===== src/rtl/fft_pkg.sv =====
// Shared constants, sample/frame types and the index bit-reversal helper
// used by the FFT result path.
package fft_pkg;

  localparam int NO_STAGES    = 4;
  localparam int N_POINT      = 2 ** NO_STAGES;
  localparam int SAMPLE_WIDTH = 16;

  typedef logic [SAMPLE_WIDTH-1:0] sample_t;
  typedef sample_t frame_t [N_POINT];

  typedef enum logic {
    ST_IDLE = 1'b0,
    ST_SEND = 1'b1
  } ser_state_e;

  // Mirror the NO_STAGES-bit sample index (bit-reversed to natural order).
  function automatic logic [NO_STAGES-1:0] bitrev(input logic [NO_STAGES-1:0] k);
    logic [NO_STAGES-1:0] r;
    for (int b = 0; b < NO_STAGES; b++) begin
      r[b] = k[NO_STAGES-1-b];
    end
    return r;
  endfunction

endpackage


===== src/rtl/fft_word_packer.sv =====
// Combinational packer: selects SPW samples of a frame for one stream word.
// With FFT_BITREV_EN defined, samples are fetched in bit-reversed index order.
module fft_word_packer
  import fft_pkg::*;
#(
  parameter int  OUT_WIDTH = 32,
  localparam int SPW       = OUT_WIDTH / SAMPLE_WIDTH,
  localparam int WORDS     = N_POINT / SPW,
  localparam int WIDX_W    = (WORDS > 1) ? $clog2(WORDS) : 1
) (
  input  frame_t                frame_i,
  input  logic [WIDX_W-1:0]     widx_i,
  output logic [OUT_WIDTH-1:0]  word_o
);

  genvar gi;
  generate
    for (gi = 0; gi < SPW; gi++) begin : g_lane
      logic [NO_STAGES-1:0] lane_idx;
      // Lower sample index lands in the lower bits of the word.
      assign lane_idx = NO_STAGES'(int'(widx_i) * SPW + gi);
`ifdef FFT_BITREV_EN
      assign word_o[gi*SAMPLE_WIDTH +: SAMPLE_WIDTH] = frame_i[bitrev(lane_idx)];
`else
      assign word_o[gi*SAMPLE_WIDTH +: SAMPLE_WIDTH] = frame_i[lane_idx];
`endif
    end
  endgenerate

endmodule


===== src/rtl/fft_result_serializer.sv =====
// Captures FFT result frames into a ping-pong buffer and streams them as
// OUT_WIDTH-bit valid/ready words; FFT_BITREV_EN selects natural read order.
module fft_result_serializer
  import fft_pkg::*;
#(
  parameter int OUT_WIDTH = 32
) (
  input  logic                                  clkk,
  input  logic                                  reset,
  input  logic                                  in_valid,
  input  logic [N_POINT-1:0][SAMPLE_WIDTH-1:0]  in_frame,
  output logic                                  out_valid,
  input  logic                                  out_ready,
  output logic [OUT_WIDTH-1:0]                  out_data,
  output logic                                  out_last,
  output logic                                  overflow,
  output logic [7:0]                            drop_cnt
);

  localparam int SPW    = OUT_WIDTH / SAMPLE_WIDTH;
  localparam int WORDS  = N_POINT / SPW;
  localparam int WIDX_W = (WORDS > 1) ? $clog2(WORDS) : 1;
  localparam logic [WIDX_W-1:0] LAST_WIDX = WIDX_W'(WORDS - 1);

  ser_state_e             state_q, state_d;
  logic [1:0]             occ_q, occ_d;
  logic                   wr_sel_q, wr_sel_d;
  logic                   rd_sel_q, rd_sel_d;
  logic [WIDX_W-1:0]      widx_q, widx_d;
  logic [OUT_WIDTH-1:0]   out_data_q, out_data_d;
  logic                   out_last_q, out_last_d;
  logic                   overflow_q, overflow_d;
  logic [7:0]             drop_cnt_q, drop_cnt_d;

  frame_t                 buf_q [2];
  frame_t                 src_frame;
  logic [OUT_WIDTH-1:0]   pack_word;

  logic                   hs;
  logic                   last_hs;
  logic                   capture;
  logic                   drop;
  logic                   use_bypass;
  logic                   load;
  logic                   rd_src;
  logic [1:0]             occ_left;

  // A frame captured into an otherwise empty pipeline is sourced straight
  // from in_frame so its first word appears on the capture edge.
  genvar gi;
  generate
    for (gi = 0; gi < N_POINT; gi++) begin : g_src
      assign src_frame[gi] = use_bypass ? in_frame[gi] : buf_q[rd_src][gi];
    end
  endgenerate

  fft_word_packer #(
    .OUT_WIDTH (OUT_WIDTH)
  ) u_packer (
    .frame_i (src_frame),
    .widx_i  (widx_d),
    .word_o  (pack_word)
  );

  always_comb begin
    hs         = (state_q == ST_SEND) && out_ready;
    last_hs    = hs && (widx_q == LAST_WIDX);
    capture    = in_valid && ((occ_q != 2'd2) || last_hs);
    drop       = in_valid && !capture;
    occ_left   = occ_q - {1'b0, last_hs};
    occ_d      = occ_left + {1'b0, capture};
    use_bypass = capture && (occ_left == 2'd0);
    rd_src     = rd_sel_q ^ last_hs;
    rd_sel_d   = rd_src;
    wr_sel_d   = wr_sel_q ^ capture;
    overflow_d = overflow_q | drop;
    drop_cnt_d = drop_cnt_q;
    if (drop && (drop_cnt_q != 8'hFF)) begin
      drop_cnt_d = drop_cnt_q + 8'd1;
    end

    state_d = state_q;
    widx_d  = widx_q;
    load    = 1'b0;
    case (state_q)
      ST_IDLE: begin
        if (occ_d != 2'd0) begin
          state_d = ST_SEND;
          widx_d  = '0;
          load    = 1'b1;
        end
      end
      ST_SEND: begin
        if (hs) begin
          if (last_hs) begin
            widx_d = '0;
            if (occ_d != 2'd0) begin
              load = 1'b1;
            end else begin
              state_d = ST_IDLE;
            end
          end else begin
            widx_d = widx_q + 1'b1;
            load   = 1'b1;
          end
        end
      end
      default: state_d = ST_IDLE;
    endcase
  end

  always_comb begin
    out_data_d = out_data_q;
    out_last_d = out_last_q;
    if (load) begin
      out_data_d = pack_word;
      out_last_d = (widx_d == LAST_WIDX);
    end else if (state_d == ST_IDLE) begin
      out_data_d = '0;
      out_last_d = 1'b0;
    end
  end

  always_ff @(posedge clkk) begin
    if (reset) begin
      state_q    <= ST_IDLE;
      occ_q      <= 2'd0;
      wr_sel_q   <= 1'b0;
      rd_sel_q   <= 1'b0;
      widx_q     <= '0;
      out_data_q <= '0;
      out_last_q <= 1'b0;
      overflow_q <= 1'b0;
      drop_cnt_q <= 8'd0;
    end else begin
      state_q    <= state_d;
      occ_q      <= occ_d;
      wr_sel_q   <= wr_sel_d;
      rd_sel_q   <= rd_sel_d;
      widx_q     <= widx_d;
      out_data_q <= out_data_d;
      out_last_q <= out_last_d;
      overflow_q <= overflow_d;
      drop_cnt_q <= drop_cnt_d;
    end
  end

  // Frame storage carries no reset; occupancy alone decides what is valid.
  always_ff @(posedge clkk) begin
    if (!reset && capture) begin
      for (int i = 0; i < N_POINT; i++) begin
        buf_q[wr_sel_q][i] <= in_frame[i];
      end
    end
  end

  assign out_valid = (state_q == ST_SEND);
  assign out_data  = out_data_q;
  assign out_last  = out_last_q;
  assign overflow  = overflow_q;
  assign drop_cnt  = drop_cnt_q;

endmodule


===== config.mk =====
export PLATFORM = asap7
export DESIGN_NAME = fft_result_serializer
export DESIGN_NICKNAME = d
export VERILOG_FILES = /design/src/rtl/fft_pkg.sv /design/src/rtl/fft_word_packer.sv /design/src/rtl/fft_result_serializer.sv
export SDC_FILE = /design/constraint.sdc
export NUM_CORES = 1
export LEC_CHECK = 0
export BUFFER_PORTS_ARGS = -buffer_cell BUFx4_ASAP7_75t_R
export CORE_ASPECT_RATIO = 1.2
export CORE_MARGIN = 1
export CORE_UTILIZATION = 32
export CORNER = BC
export CTS_CLUSTER_SIZE = 12
export DETAILED_ROUTE_END_ITERATION = 8
export GPL_TIMING_DRIVEN = 0
export PLACE_DENSITY = 0.5
export SYNTH_ARGS = -nofsm -noshare
export SYNTH_HDL_FRONTEND = slang
export SYNTH_SLANG_ARGS = --single-unit

===== constraint.sdc =====
# times in ps, capacitances in fF
create_clock -name clkk -period 430 [get_ports clkk]
set_clock_uncertainty 5 [all_clocks]
set_input_delay 86 -clock clkk [delete_from_list [all_inputs] [get_ports clkk]]
set_output_delay 86 -clock clkk [all_outputs]
set_load 5 [all_outputs]

==> impl_results.md, run 1 <==
- Status: finished, final reports clean
- Grt total ovfl: 0
- Crit end category: flop
- Nets: 3,987
- DR vias: 32,600
- # IOs: 303
- Vias per cell: 7.97
- CTS Sinks: 562
- Routed WL: 14,200 um
- Netlist cell types: 29
- Slowest stage cell on the critical path: DFFHQNx1
- Die X: 34.9 um
- Worst path top cell family by delay: simple AND/OR/NAND/NOR gates
- Setup violations, final: 0
- Worst-Skew Late Latency: 80 ps
- Starting Density: 0.321
- Final Instance Area: 474 um^2
- Crit path cell chain: NOR2x1, AND4x1, BUFx2, XNOR2x2, BUFx2, BUFx2, BUFx2, AND3x1, OA33x2, AND4x1, OR3x1
- Crit Path Class: flop to flop
- Post_cts resized: 0
- Total global-route track usage: 0.114
- Measured slew at the worst slew-check pin: 70.5 ps
- Post-synth net total: 3,633
- Die Area: 1450 um^2
- Setup TNS: 0 ps
- Clock Power Share: 0.255
- Final Cycle Share: 0.900
- Max Used Layer: M7
- Post-route ant nets: 0
- Pre-CTS setup slack: 20.8 ps
- Worst hold path type: input pin to flop
- Routed M3 length: 6310 um
- Crit path launch type: flop
- CP max stage delay: 53 ps
- Core area: 1300 um^2
- Post-synth top area share: 0.393
- Routed M4 length: 1400 um
- Comb pwr share: 0.277
- Final worst setup slack: 43.0 ps
- H-tree levels: 2
- Root buf cell: BUFx8
- Most area-hungry cell type in the Yosys netlist: DFFHQNx1
- Max Freq: 2580 MHz
- Number of global-route vias before repair: 28,100
- DR WL/cell: 3.47 um
- Max FO, Critical Path: 10
- CTS tree: built
- Largest net degree at the start of global routing: 13
- Ant diodes: 0
- CTS clk-pin slew, worst paths: 10 ps
- Final Wtd Congestion: 0.590
- Dpl hpwl: 10,900 um
- Synth warn: 1
- P per Cell Area: 15,400 nW/um^2
- Sequential share of the synthesized area: 0.393
- First-pass GRT wire length: 19,500 um
- Starting DRT DRC Count: 699
- Num CTS Buffers: 52
- DRT M2 WL: 6100 um
- Hold violation count in the final report: 0
- Register area: 164 um^2
- P_sw: 2.12 mW
- Commonest non-fill, non-tap cell in the layout: DFFHQNx1
- Syn_area_per_cell: 0.124 um^2
- Share of cells above drive strength 1: 0.272
- RSZ-0062 raised after global routing: false
- CP bufs+invs: 4
- Postcts setup bufs: 0
- Synth Register Bits: 562
- Chip Height: 41.5 um
- Most common cell on crit path: BUFx2
- Max Cap Viol: 0
- Sw frac: 0.290
- Placed cells: 4,039
- Syn Inst Count: 3,373
- Crit path DAT: 446 ps
- Max Root-Sink Buffers: 3
- Placement row count: 146
- Top cells by area, synth: DFFHQNx1 (39%), NOR2x1 (12%), AO21x1 (11%)
- Length of the first detailed-routing pass in iterations: 4
- Fillcell total: 6,555
- IO buf count: 300
- Commonest cells after routing, fill and taps aside: DFFHQNx1 (562), NOR2x1 (551), AO21x1 (519)
- Dpl cell area: 458 um^2
- Mapped Area: 417 um^2
- Hold_ws: 21.3 ps
- Leakage power: 299 nW
- Int Pwr: 5.19 mW
- Fin crit period: 387 ps
- Multi-input combinational cell area: 219 um^2
- Area delta synth->final: 13.8%
- Final Slew Violations: 0
- Maximum VDD drop: 0.00451 V
- Data required, critical path: 489 ps
- Register share of total power: 0.468
- CTS Hold Bufs: 0
- Slew margin rel.: 0.780
- DR DRC count: 0
- Layout Cells excl Fill: 4,093
-- final cells by class --
type	count	share of cell area
Multi-Input combinational cell	2261	0.462
Timing Repair Buffer	300	0.0646
Tap cell	366	0.0225
Inverter	246	0.0227
Sequential cell	562	0.346
Clock buffer	54	0.0346
Buffer	304	0.0482
-- path summary, 6_finish.rpt --
| path | to | slack (ps) | start | cells past startpoint |
|---|---|---|---|---|
| setup reg to reg | out_data[22]$_SDFFE_PP0P_ | 43 | out_valid$_SDFF_PP0_ | 11 |
| setup / recovery | out_data[22]$_SDFFE_PP0P_ | 43 | out_valid$_SDFF_PP0_ | 11 |
| hold reg to reg | overflow$_SDFF_PP0_ | 32 | overflow$_SDFF_PP0_ | 1 |
| hold / removal | buf_q[1][185]$_DFFE_PP_ | 21 | in_frame[73] | 2 |
-- flip-flops by register name, summed over array words and instances (netlist names) --
| signal | cells |
|---|---|
| wr_sel_q | 1 |
| drop_cnt | 8 |
| occ_q | 2 |
| out_valid | 1 |
| out_last | 1 |
| buf_q | 512 |
| widx_q | 3 |
| rd_sel_q | 1 |
| overflow | 1 |
| out_data | 32 |
-- logic make-up after synthesis --
family | synth area share
compound gates | 0.226
xor+xnor | 0.00350
buf+inv | 0.0807
flops | 0.393
simple gates | 0.297
-- cell usage after synthesis (all sizes together) --
master,number
DFFHQN,562
NAND2,327
NOR3,1
OA33,63
OR3,167
AOI221,1
OR2,4
OA21,7
NOR2,551
AO21,519
OA211,193
AND5,1
AOI21,3
OR4,3
AND2,12
INV,246
AND4,65
AO31,64
OA222,1
XNOR2,9
AO211,1
AND3,263
BUF,304
OAI21,3
OR5,3
-- power by group through the flow --
| stage | Sequential, mW | Clock [mW] | Combinational [mW] |
|---|---|---|---|
| floorplan | 3.43 | 0 | 1.68 |
| global placement | 3.47 | 0 | 2.00 |
| detailed placement | 3.47 | 0 | 2.01 |
| CTS | 3.42 | 1.88 | 2.02 |
| global route | 3.45 | 1.95 | 2.11 |
| finish | 3.42 | 1.87 | 2.02 |
-- routing by layer --
| layer | GRT usage | vias to the layer above |
|---|---|---|
| M6 | 0 | 2 |
| M2 | 0.282 | 18300 |
| M4 | 0.0377 | 247 |
| M1 | - | 12200 |
| M3 | 0.215 | 1889 |
| M5 | 0.0217 | 2 |
| M7 | 0 | - |
-- through the flow --
stage	power (mW)	util
after detailed placement	5.47	0.353
after floorplan	5.10	-
after CTS	7.32	0.366
final	7.31	0.366
after global placement	5.47	0.353
after global routing	7.51	0.366
Power figures use the tool's default switching activity.
==> run 2, diff against run 1 <==
- ABC_CLOCK_PERIOD_IN_PS: default -> 430
- PLACE_DENSITY: 0.5 -> default
- PLACE_DENSITY_LB_ADDON: default -> 0.05
==> impl_results.md, run 2 (synthesized netlist as in run 1, its figures left out) <==
- Final Slew Violations: 0 (unchanged)
- First-pass GRT wire length: 20,000 um (was 19,500 um)
- CTS clk-pin slew, worst paths: 10 ps (about the same)
- Commonest cells after routing, fill and taps aside: DFFHQNx1 (562), NOR2x1 (551), AO21x1 (519) (unchanged)
- Largest net degree at the start of global routing: 14 (was 13)
- Vias per cell: 7.96 (was 7.97)
- H-tree levels: 2 (unchanged)
- Crit path launch type: flop (unchanged)
- Measured slew at the worst slew-check pin: 83.2 ps (was 70.5 ps)
- Die X: 34.9 um (unchanged)
- DR vias: 32,600 (about the same)
- Num CTS Buffers: 52 (unchanged)
- Routed WL: 14,700 um (was 14,200 um)
- Maximum VDD drop: 0.00497 V (was 0.00451 V)
- Post-route ant nets: 0 (unchanged)
- Final Cycle Share: 0.906 (was 0.900)
- Placed cells: 4,039 (unchanged)
- Register area: 164 um^2 (unchanged)
- Dpl cell area: 458 um^2 (unchanged)
- Slowest stage cell on the critical path: DFFHQNx1 (unchanged)
- Placement row count: 146 (unchanged)
- Core area: 1300 um^2 (unchanged)
- P per Cell Area: 15,500 nW/um^2 (was 15,400 nW/um^2)
- Crit path cell chain: NOR2x1, AND4x1, BUFx2, XNOR2x2, BUFx2, BUFx2, BUFx2, AND3x1, OA33x2, AND4x1, OR3x1 (unchanged)
- Dpl hpwl: 11,200 um (was 10,900 um)
- CTS Sinks: 562 (unchanged)
- Data required, critical path: 492 ps (was 489 ps)
- Pwr Total: 7.35 mW (was 7.31 mW)
- Final Wtd Congestion: 0.592 (was 0.590)
- Number of global-route vias before repair: 28,600 (was 28,100)
- Most common cell on crit path: BUFx2 (unchanged)
- DR DRC count: 0 (unchanged)
- Fillcell total: 6,647 (was 6,555)
- CTS Hold Bufs: 0 (unchanged)
- Area delta synth->final: 13.9% (was 13.8%)
- Status: finished, final reports clean (unchanged)
- Crit end category: flop (unchanged)
- Root buf cell: BUFx8 (unchanged)
- Crit path DAT: 452 ps (was 446 ps)
- DR WL/cell: 3.59 um (was 3.47 um)
- Chip Height: 41.5 um (unchanged)
- Slew margin rel.: 0.740 (was 0.780)
- Multi-input combinational cell area: 219 um^2 (unchanged)
- RSZ-0062 raised after global routing: false (unchanged)
- Routed M4 length: 1060 um (was 1400 um)
- Die Area: 1450 um^2 (unchanged)
- Max Cap Viol: 0 (unchanged)
- Leakage power: 299 nW (about the same)
- Nets: 3,987 (unchanged)
- Setup TNS: 0 ps (unchanged)
- Total global-route track usage: 0.118 (was 0.114)
- DRT M2 WL: 6750 um (was 6100 um)
- Starting DRT DRC Count: 682 (was 699)
- Length of the first detailed-routing pass in iterations: 4 (unchanged)
- CP max stage delay: 52 ps (was 53 ps)
- Layout Cells excl Fill: 4,095 (was 4,093)
- Max Freq: 2570 MHz (was 2580 MHz)
- Max FFs per register: 512 (unchanged)
- Crit Path Class: flop to flop (unchanged)
- Starting Density: 0.321 (unchanged)
- # IOs: 303 (unchanged)
- Fin crit period: 390 ps (was 387 ps)
- Postcts setup bufs: 0 (unchanged)
- CP bufs+invs: 4 (unchanged)
- Share of cells above drive strength 1: 0.272 (about the same)
- Largest reg by FF count: buf_q (unchanged)
- Setup violations, final: 0 (unchanged)
- Final Instance Area: 475 um^2 (was 474 um^2)
- Ant diodes: 0 (unchanged)
- IO buf count: 300 (unchanged)
- Commonest non-fill, non-tap cell in the layout: DFFHQNx1 (unchanged)
- Max FO, Critical Path: 10 (unchanged)
- Hold violation count in the final report: 0 (unchanged)
- Grt total ovfl: 0 (unchanged)
- Worst hold path type: input pin to flop (unchanged)
- Post_cts resized: 0 (unchanged)
- Max Root-Sink Buffers: 3 (unchanged)
- Worst-Skew Late Latency: 82 ps (was 80 ps)
- CTS tree: built (unchanged)
- Routed M3 length: 6470 um (was 6310 um)
- Worst path top cell family by delay: simple AND/OR/NAND/NOR gates (unchanged)
-- run 2: changes by cell type in the layout (fill, tap and decap cells not counted) --
cell / change
INVx8: +2
-- run 2: cell type report --
| cell class | instances | share of cell area |
|---|---|---|
| repair buffers | 300 | 0.0645 |
| clock buffers | 54 | 0.0345 |
| clock inverters | 2 | 0.000614 |
| flip-flops and latches | 562 | 0.345 |
| inverters | 246 | 0.0227 |
| plain buffers | 304 | 0.0481 |
| well taps | 366 | 0.0225 |
| multi-input cells | 2261 | 0.462 |
-- run 2: metal layers --
metal / track usage / vias up / share of wire
M7: 0.00222 / - / 0.0022
M6: 0 / 2 / 0.000068
M5: 0.0214 / 4 / 0.026
M4: 0.0268 / 248 / 0.072
M3: 0.220 / 1650 / 0.44
M2: 0.306 / 18500 / 0.46
M1: - / 12200 / -
-- run 2: power breakdown --
| group | switching [mW] | internal, mW | leakage, nW | total [mW] |
|---|---|---|---|---|
| clock | 0.804 | 1.09 | 16.8 | 1.89 |
| combinational | 0.883 | 1.15 | 195 | 2.03 |
| sequential | 0.458 | 2.96 | 87.5 | 3.42 |
| total | 2.15 | 5.20 | 299 | 7.35 |
-- run 2: path summary, 6_finish.rpt --
path	cells past startpoint	start	endpoint	slack, ps
worst max-delay path	11	out_valid$_SDFF_PP0_	out_data[22]$_SDFFE_PP0P_	40
worst min-delay path	2	in_frame[92]	buf_q[1][172]$_DFFE_PP_	19
worst max register to register	11	out_valid$_SDFF_PP0_	out_data[22]$_SDFFE_PP0P_	40
worst min register to register	1	overflow$_SDFF_PP0_	overflow$_SDFF_PP0_	32
-- run 2: per-stage QoR --
| step | setup slack, ps | hold WS [ps] | utilization |
|---|---|---|---|
| 6_report | 40.5 | 19.2 | 0.366 |
| 5_1_grt | 33.9 | 11.7 | 0.366 |
| 4_1_cts | 41.4 | 9.84 | 0.366 |
| 3_5_place_dp | 15.0 | 32.0 | 0.353 |
| 3_3_place_gp | 16.7 | 32.0 | 0.353 |
| 2_1_floorplan | 88.7 | 30.4 | - |
==> run 3, diff against run 2 <==
- RECOVER_POWER: default -> 25
==> impl_results.md, run 3 (synthesized netlist as in run 1, its figures left out) <==
- Hold_ws: 19.1 ps (was 19.2 ps)
- Postcts setup bufs: 0 (unchanged)
- Final Cycle Share: 0.901 (was 0.906)
- Slew margin rel.: 0.740 (about the same)
- Area delta synth->final: 13.9% (about the same)
- Die Area: 1450 um^2 (unchanged)
- Max Root-Sink Buffers: 3 (unchanged)
- Final worst setup slack: 42.7 ps (was 40.5 ps)
- Num CTS Buffers: 52 (unchanged)
- Post-route ant nets: 0 (unchanged)
- Die X: 34.9 um (unchanged)
- Starting DRT DRC Count: 726 (was 682)
- Max FFs per register: 512 (unchanged)
- Routed WL: 14,700 um (about the same)
- Crit end category: flop (unchanged)
- Pre-CTS setup slack: 15.0 ps (unchanged)
- First-pass GRT wire length: 20,000 um (unchanged)
- P per Cell Area: 15,500 nW/um^2 (about the same)
- Largest reg by FF count: buf_q (unchanged)
- Chip Height: 41.5 um (unchanged)
- Data required, critical path: 492 ps (about the same)
- Maximum VDD drop: 0.00500 V (was 0.00497 V)
- Starting Density: 0.321 (unchanged)
- Root buf cell: BUFx8 (unchanged)
- Worst Hold Depth: 2 (unchanged)
- Max Cap Viol: 0 (unchanged)
- Setup TNS: 0 ps (unchanged)
- DR WL/cell: 3.59 um (about the same)
- Ant diodes: 0 (unchanged)
- Commonest non-fill, non-tap cell in the layout: DFFHQNx1 (unchanged)
- CTS clk-pin slew, worst paths: 10 ps (about the same)
- DR DRC count: 0 (unchanged)
- Fin crit period: 387 ps (was 390 ps)
- Crit path DAT: 450 ps (was 452 ps)
- R2r setup slk: 43 ps (was 40 ps)
- Comb pwr share: 0.277 (about the same)
- Grt total ovfl: 0 (unchanged)
- RSZ-0062 raised after global routing: false (unchanged)
- H-tree levels: 2 (unchanged)
- Core area: 1300 um^2 (unchanged)
- WHS Endpoint: buf_q[1][172]$_DFFE_PP_ (unchanged)
- DR vias: 32,700 (was 32,600)
- Worst hold path type: input pin to flop (unchanged)
- Crit Path Class: flop to flop (unchanged)
- Sw frac: 0.292 (about the same)
- Status: finished, final reports clean (unchanged)
- Dpl hpwl: 11,200 um (unchanged)
- Post_cts resized: 0 (unchanged)
- Commonest cells after routing, fill and taps aside: DFFHQNx1 (562), NOR2x1 (551), AO21x1 (519) (unchanged)
- CTS Sinks: 562 (unchanged)
- Placement row count: 146 (unchanged)
- Final Wtd Congestion: 0.592 (unchanged)
- CTS Hold Bufs: 0 (unchanged)
- Vias per cell: 7.99 (was 7.96)
- Number of global-route vias before repair: 28,600 (unchanged)
- Register share of total power: 0.465 (about the same)
- Total global-route track usage: 0.118 (unchanged)
- P_sw: 2.15 mW (about the same)
- Measured slew at the worst slew-check pin: 83.2 ps (about the same)
- Hold violation count in the final report: 0 (unchanged)
- Max Freq: 2580 MHz (was 2570 MHz)
- Int Pwr: 5.20 mW (about the same)
- Length of the first detailed-routing pass in iterations: 4 (unchanged)
- Clock Power Share: 0.258 (about the same)
- CTS tree: built (unchanged)
- Reg2reg path depth: 11 (unchanged)
- Reg-to-Reg Start: out_valid$_SDFF_PP0_ (unchanged)
- Worst flop-to-flop path endpoint: out_data[22]$_SDFFE_PP0P_ (unchanged)
- Largest net degree at the start of global routing: 14 (unchanged)
- Leakage power: 299 nW (about the same)
- Max FO, Critical Path: 10 (unchanged)
- # IOs: 303 (unchanged)
- Final Slew Violations: 0 (unchanged)
- Final core utilization: 0.366 (about the same)
- Worst-Skew Late Latency: 82 ps (about the same)
- Crit path launch type: flop (unchanged)
- Setup violations, final: 0 (unchanged)
- Nets: 3,987 (unchanged)
- Hold Crit Start: in_frame[92] (unchanged)
- Share of cells above drive strength 1: 0.272 (about the same)
- IO buf count: 300 (unchanged)
[run 3: power groups by stage]
stage	clock, mW	combinational (mW)	sequential (mW)
after floorplan	0	1.68	3.43
after global placement	0	2.02	3.47
after detailed placement	0	2.02	3.47
after CTS	1.92	2.03	3.42
after global routing	1.99	2.13	3.45
final	1.90	2.03	3.42
[run 3: area by class of cell]
cell class,instances,area (um^2)
Inverter,246,10.8
Clock buffer,54,16.4
Timing Repair Buffer,300,30.6
Buffer,304,22.8
Clock inverter,2,0.292
Sequential cell,562,164
Fill cell,6647,822
Multi-Input combinational cell,2261,219
Tap cell,366,10.7
[run 3: how the worst max path moves through the flow]
stage,depth (start not counted),from,end,slack [ps]
finish,11,out_valid$_SDFF_PP0_,out_data[22]$_SDFFE_PP0P_,43
global route,11,out_valid$_SDFF_PP0_,out_data[22]$_SDFFE_PP0P_,36
CTS,11,out_valid$_SDFF_PP0_,out_data[22]$_SDFFE_PP0P_,41
detailed placement,11,out_ready,out_data[23]$_SDFFE_PP0P_,15
global placement,11,out_ready,out_data[22]$_SDFFE_PP0P_,17
floorplan,11,out_ready,out_data[6]$_SDFFE_PP0P_,89
[run 3: through the flow]
step	area, um^2	cells	total power [mW]
after global placement	458	4039	5.49
after detailed placement	458	4039	5.49
after CTS	475	4095	7.37
after floorplan	417	3373	5.10
final	474	4095	7.35
after global routing	474	4095	7.57
[run 3: routing by layer]
metal | up-vias | GRT usage | routed length (um)
M2 | 18600 | 0.306 | 6730
M6 | 2 | 0 | 0
M3 | 1689 | 0.220 | 6480
M7 | - | 0.00222 | 32
M5 | 2 | 0.0214 | 389
M1 | 12200 | - | -
M4 | 243 | 0.0268 | 1080
[run 3: worst max-delay path, cell delays in order, from the launching register on]
cell	delay (ps)
DFFHQNx1	52
NOR2x1	23
AND4x1	24
BUFx2	21
XNOR2x2	26
BUFx2	30
BUFx2	39
BUFx2	33
AND3x1	20
OA33x2	20
AND4x1	38
OR3x1	19
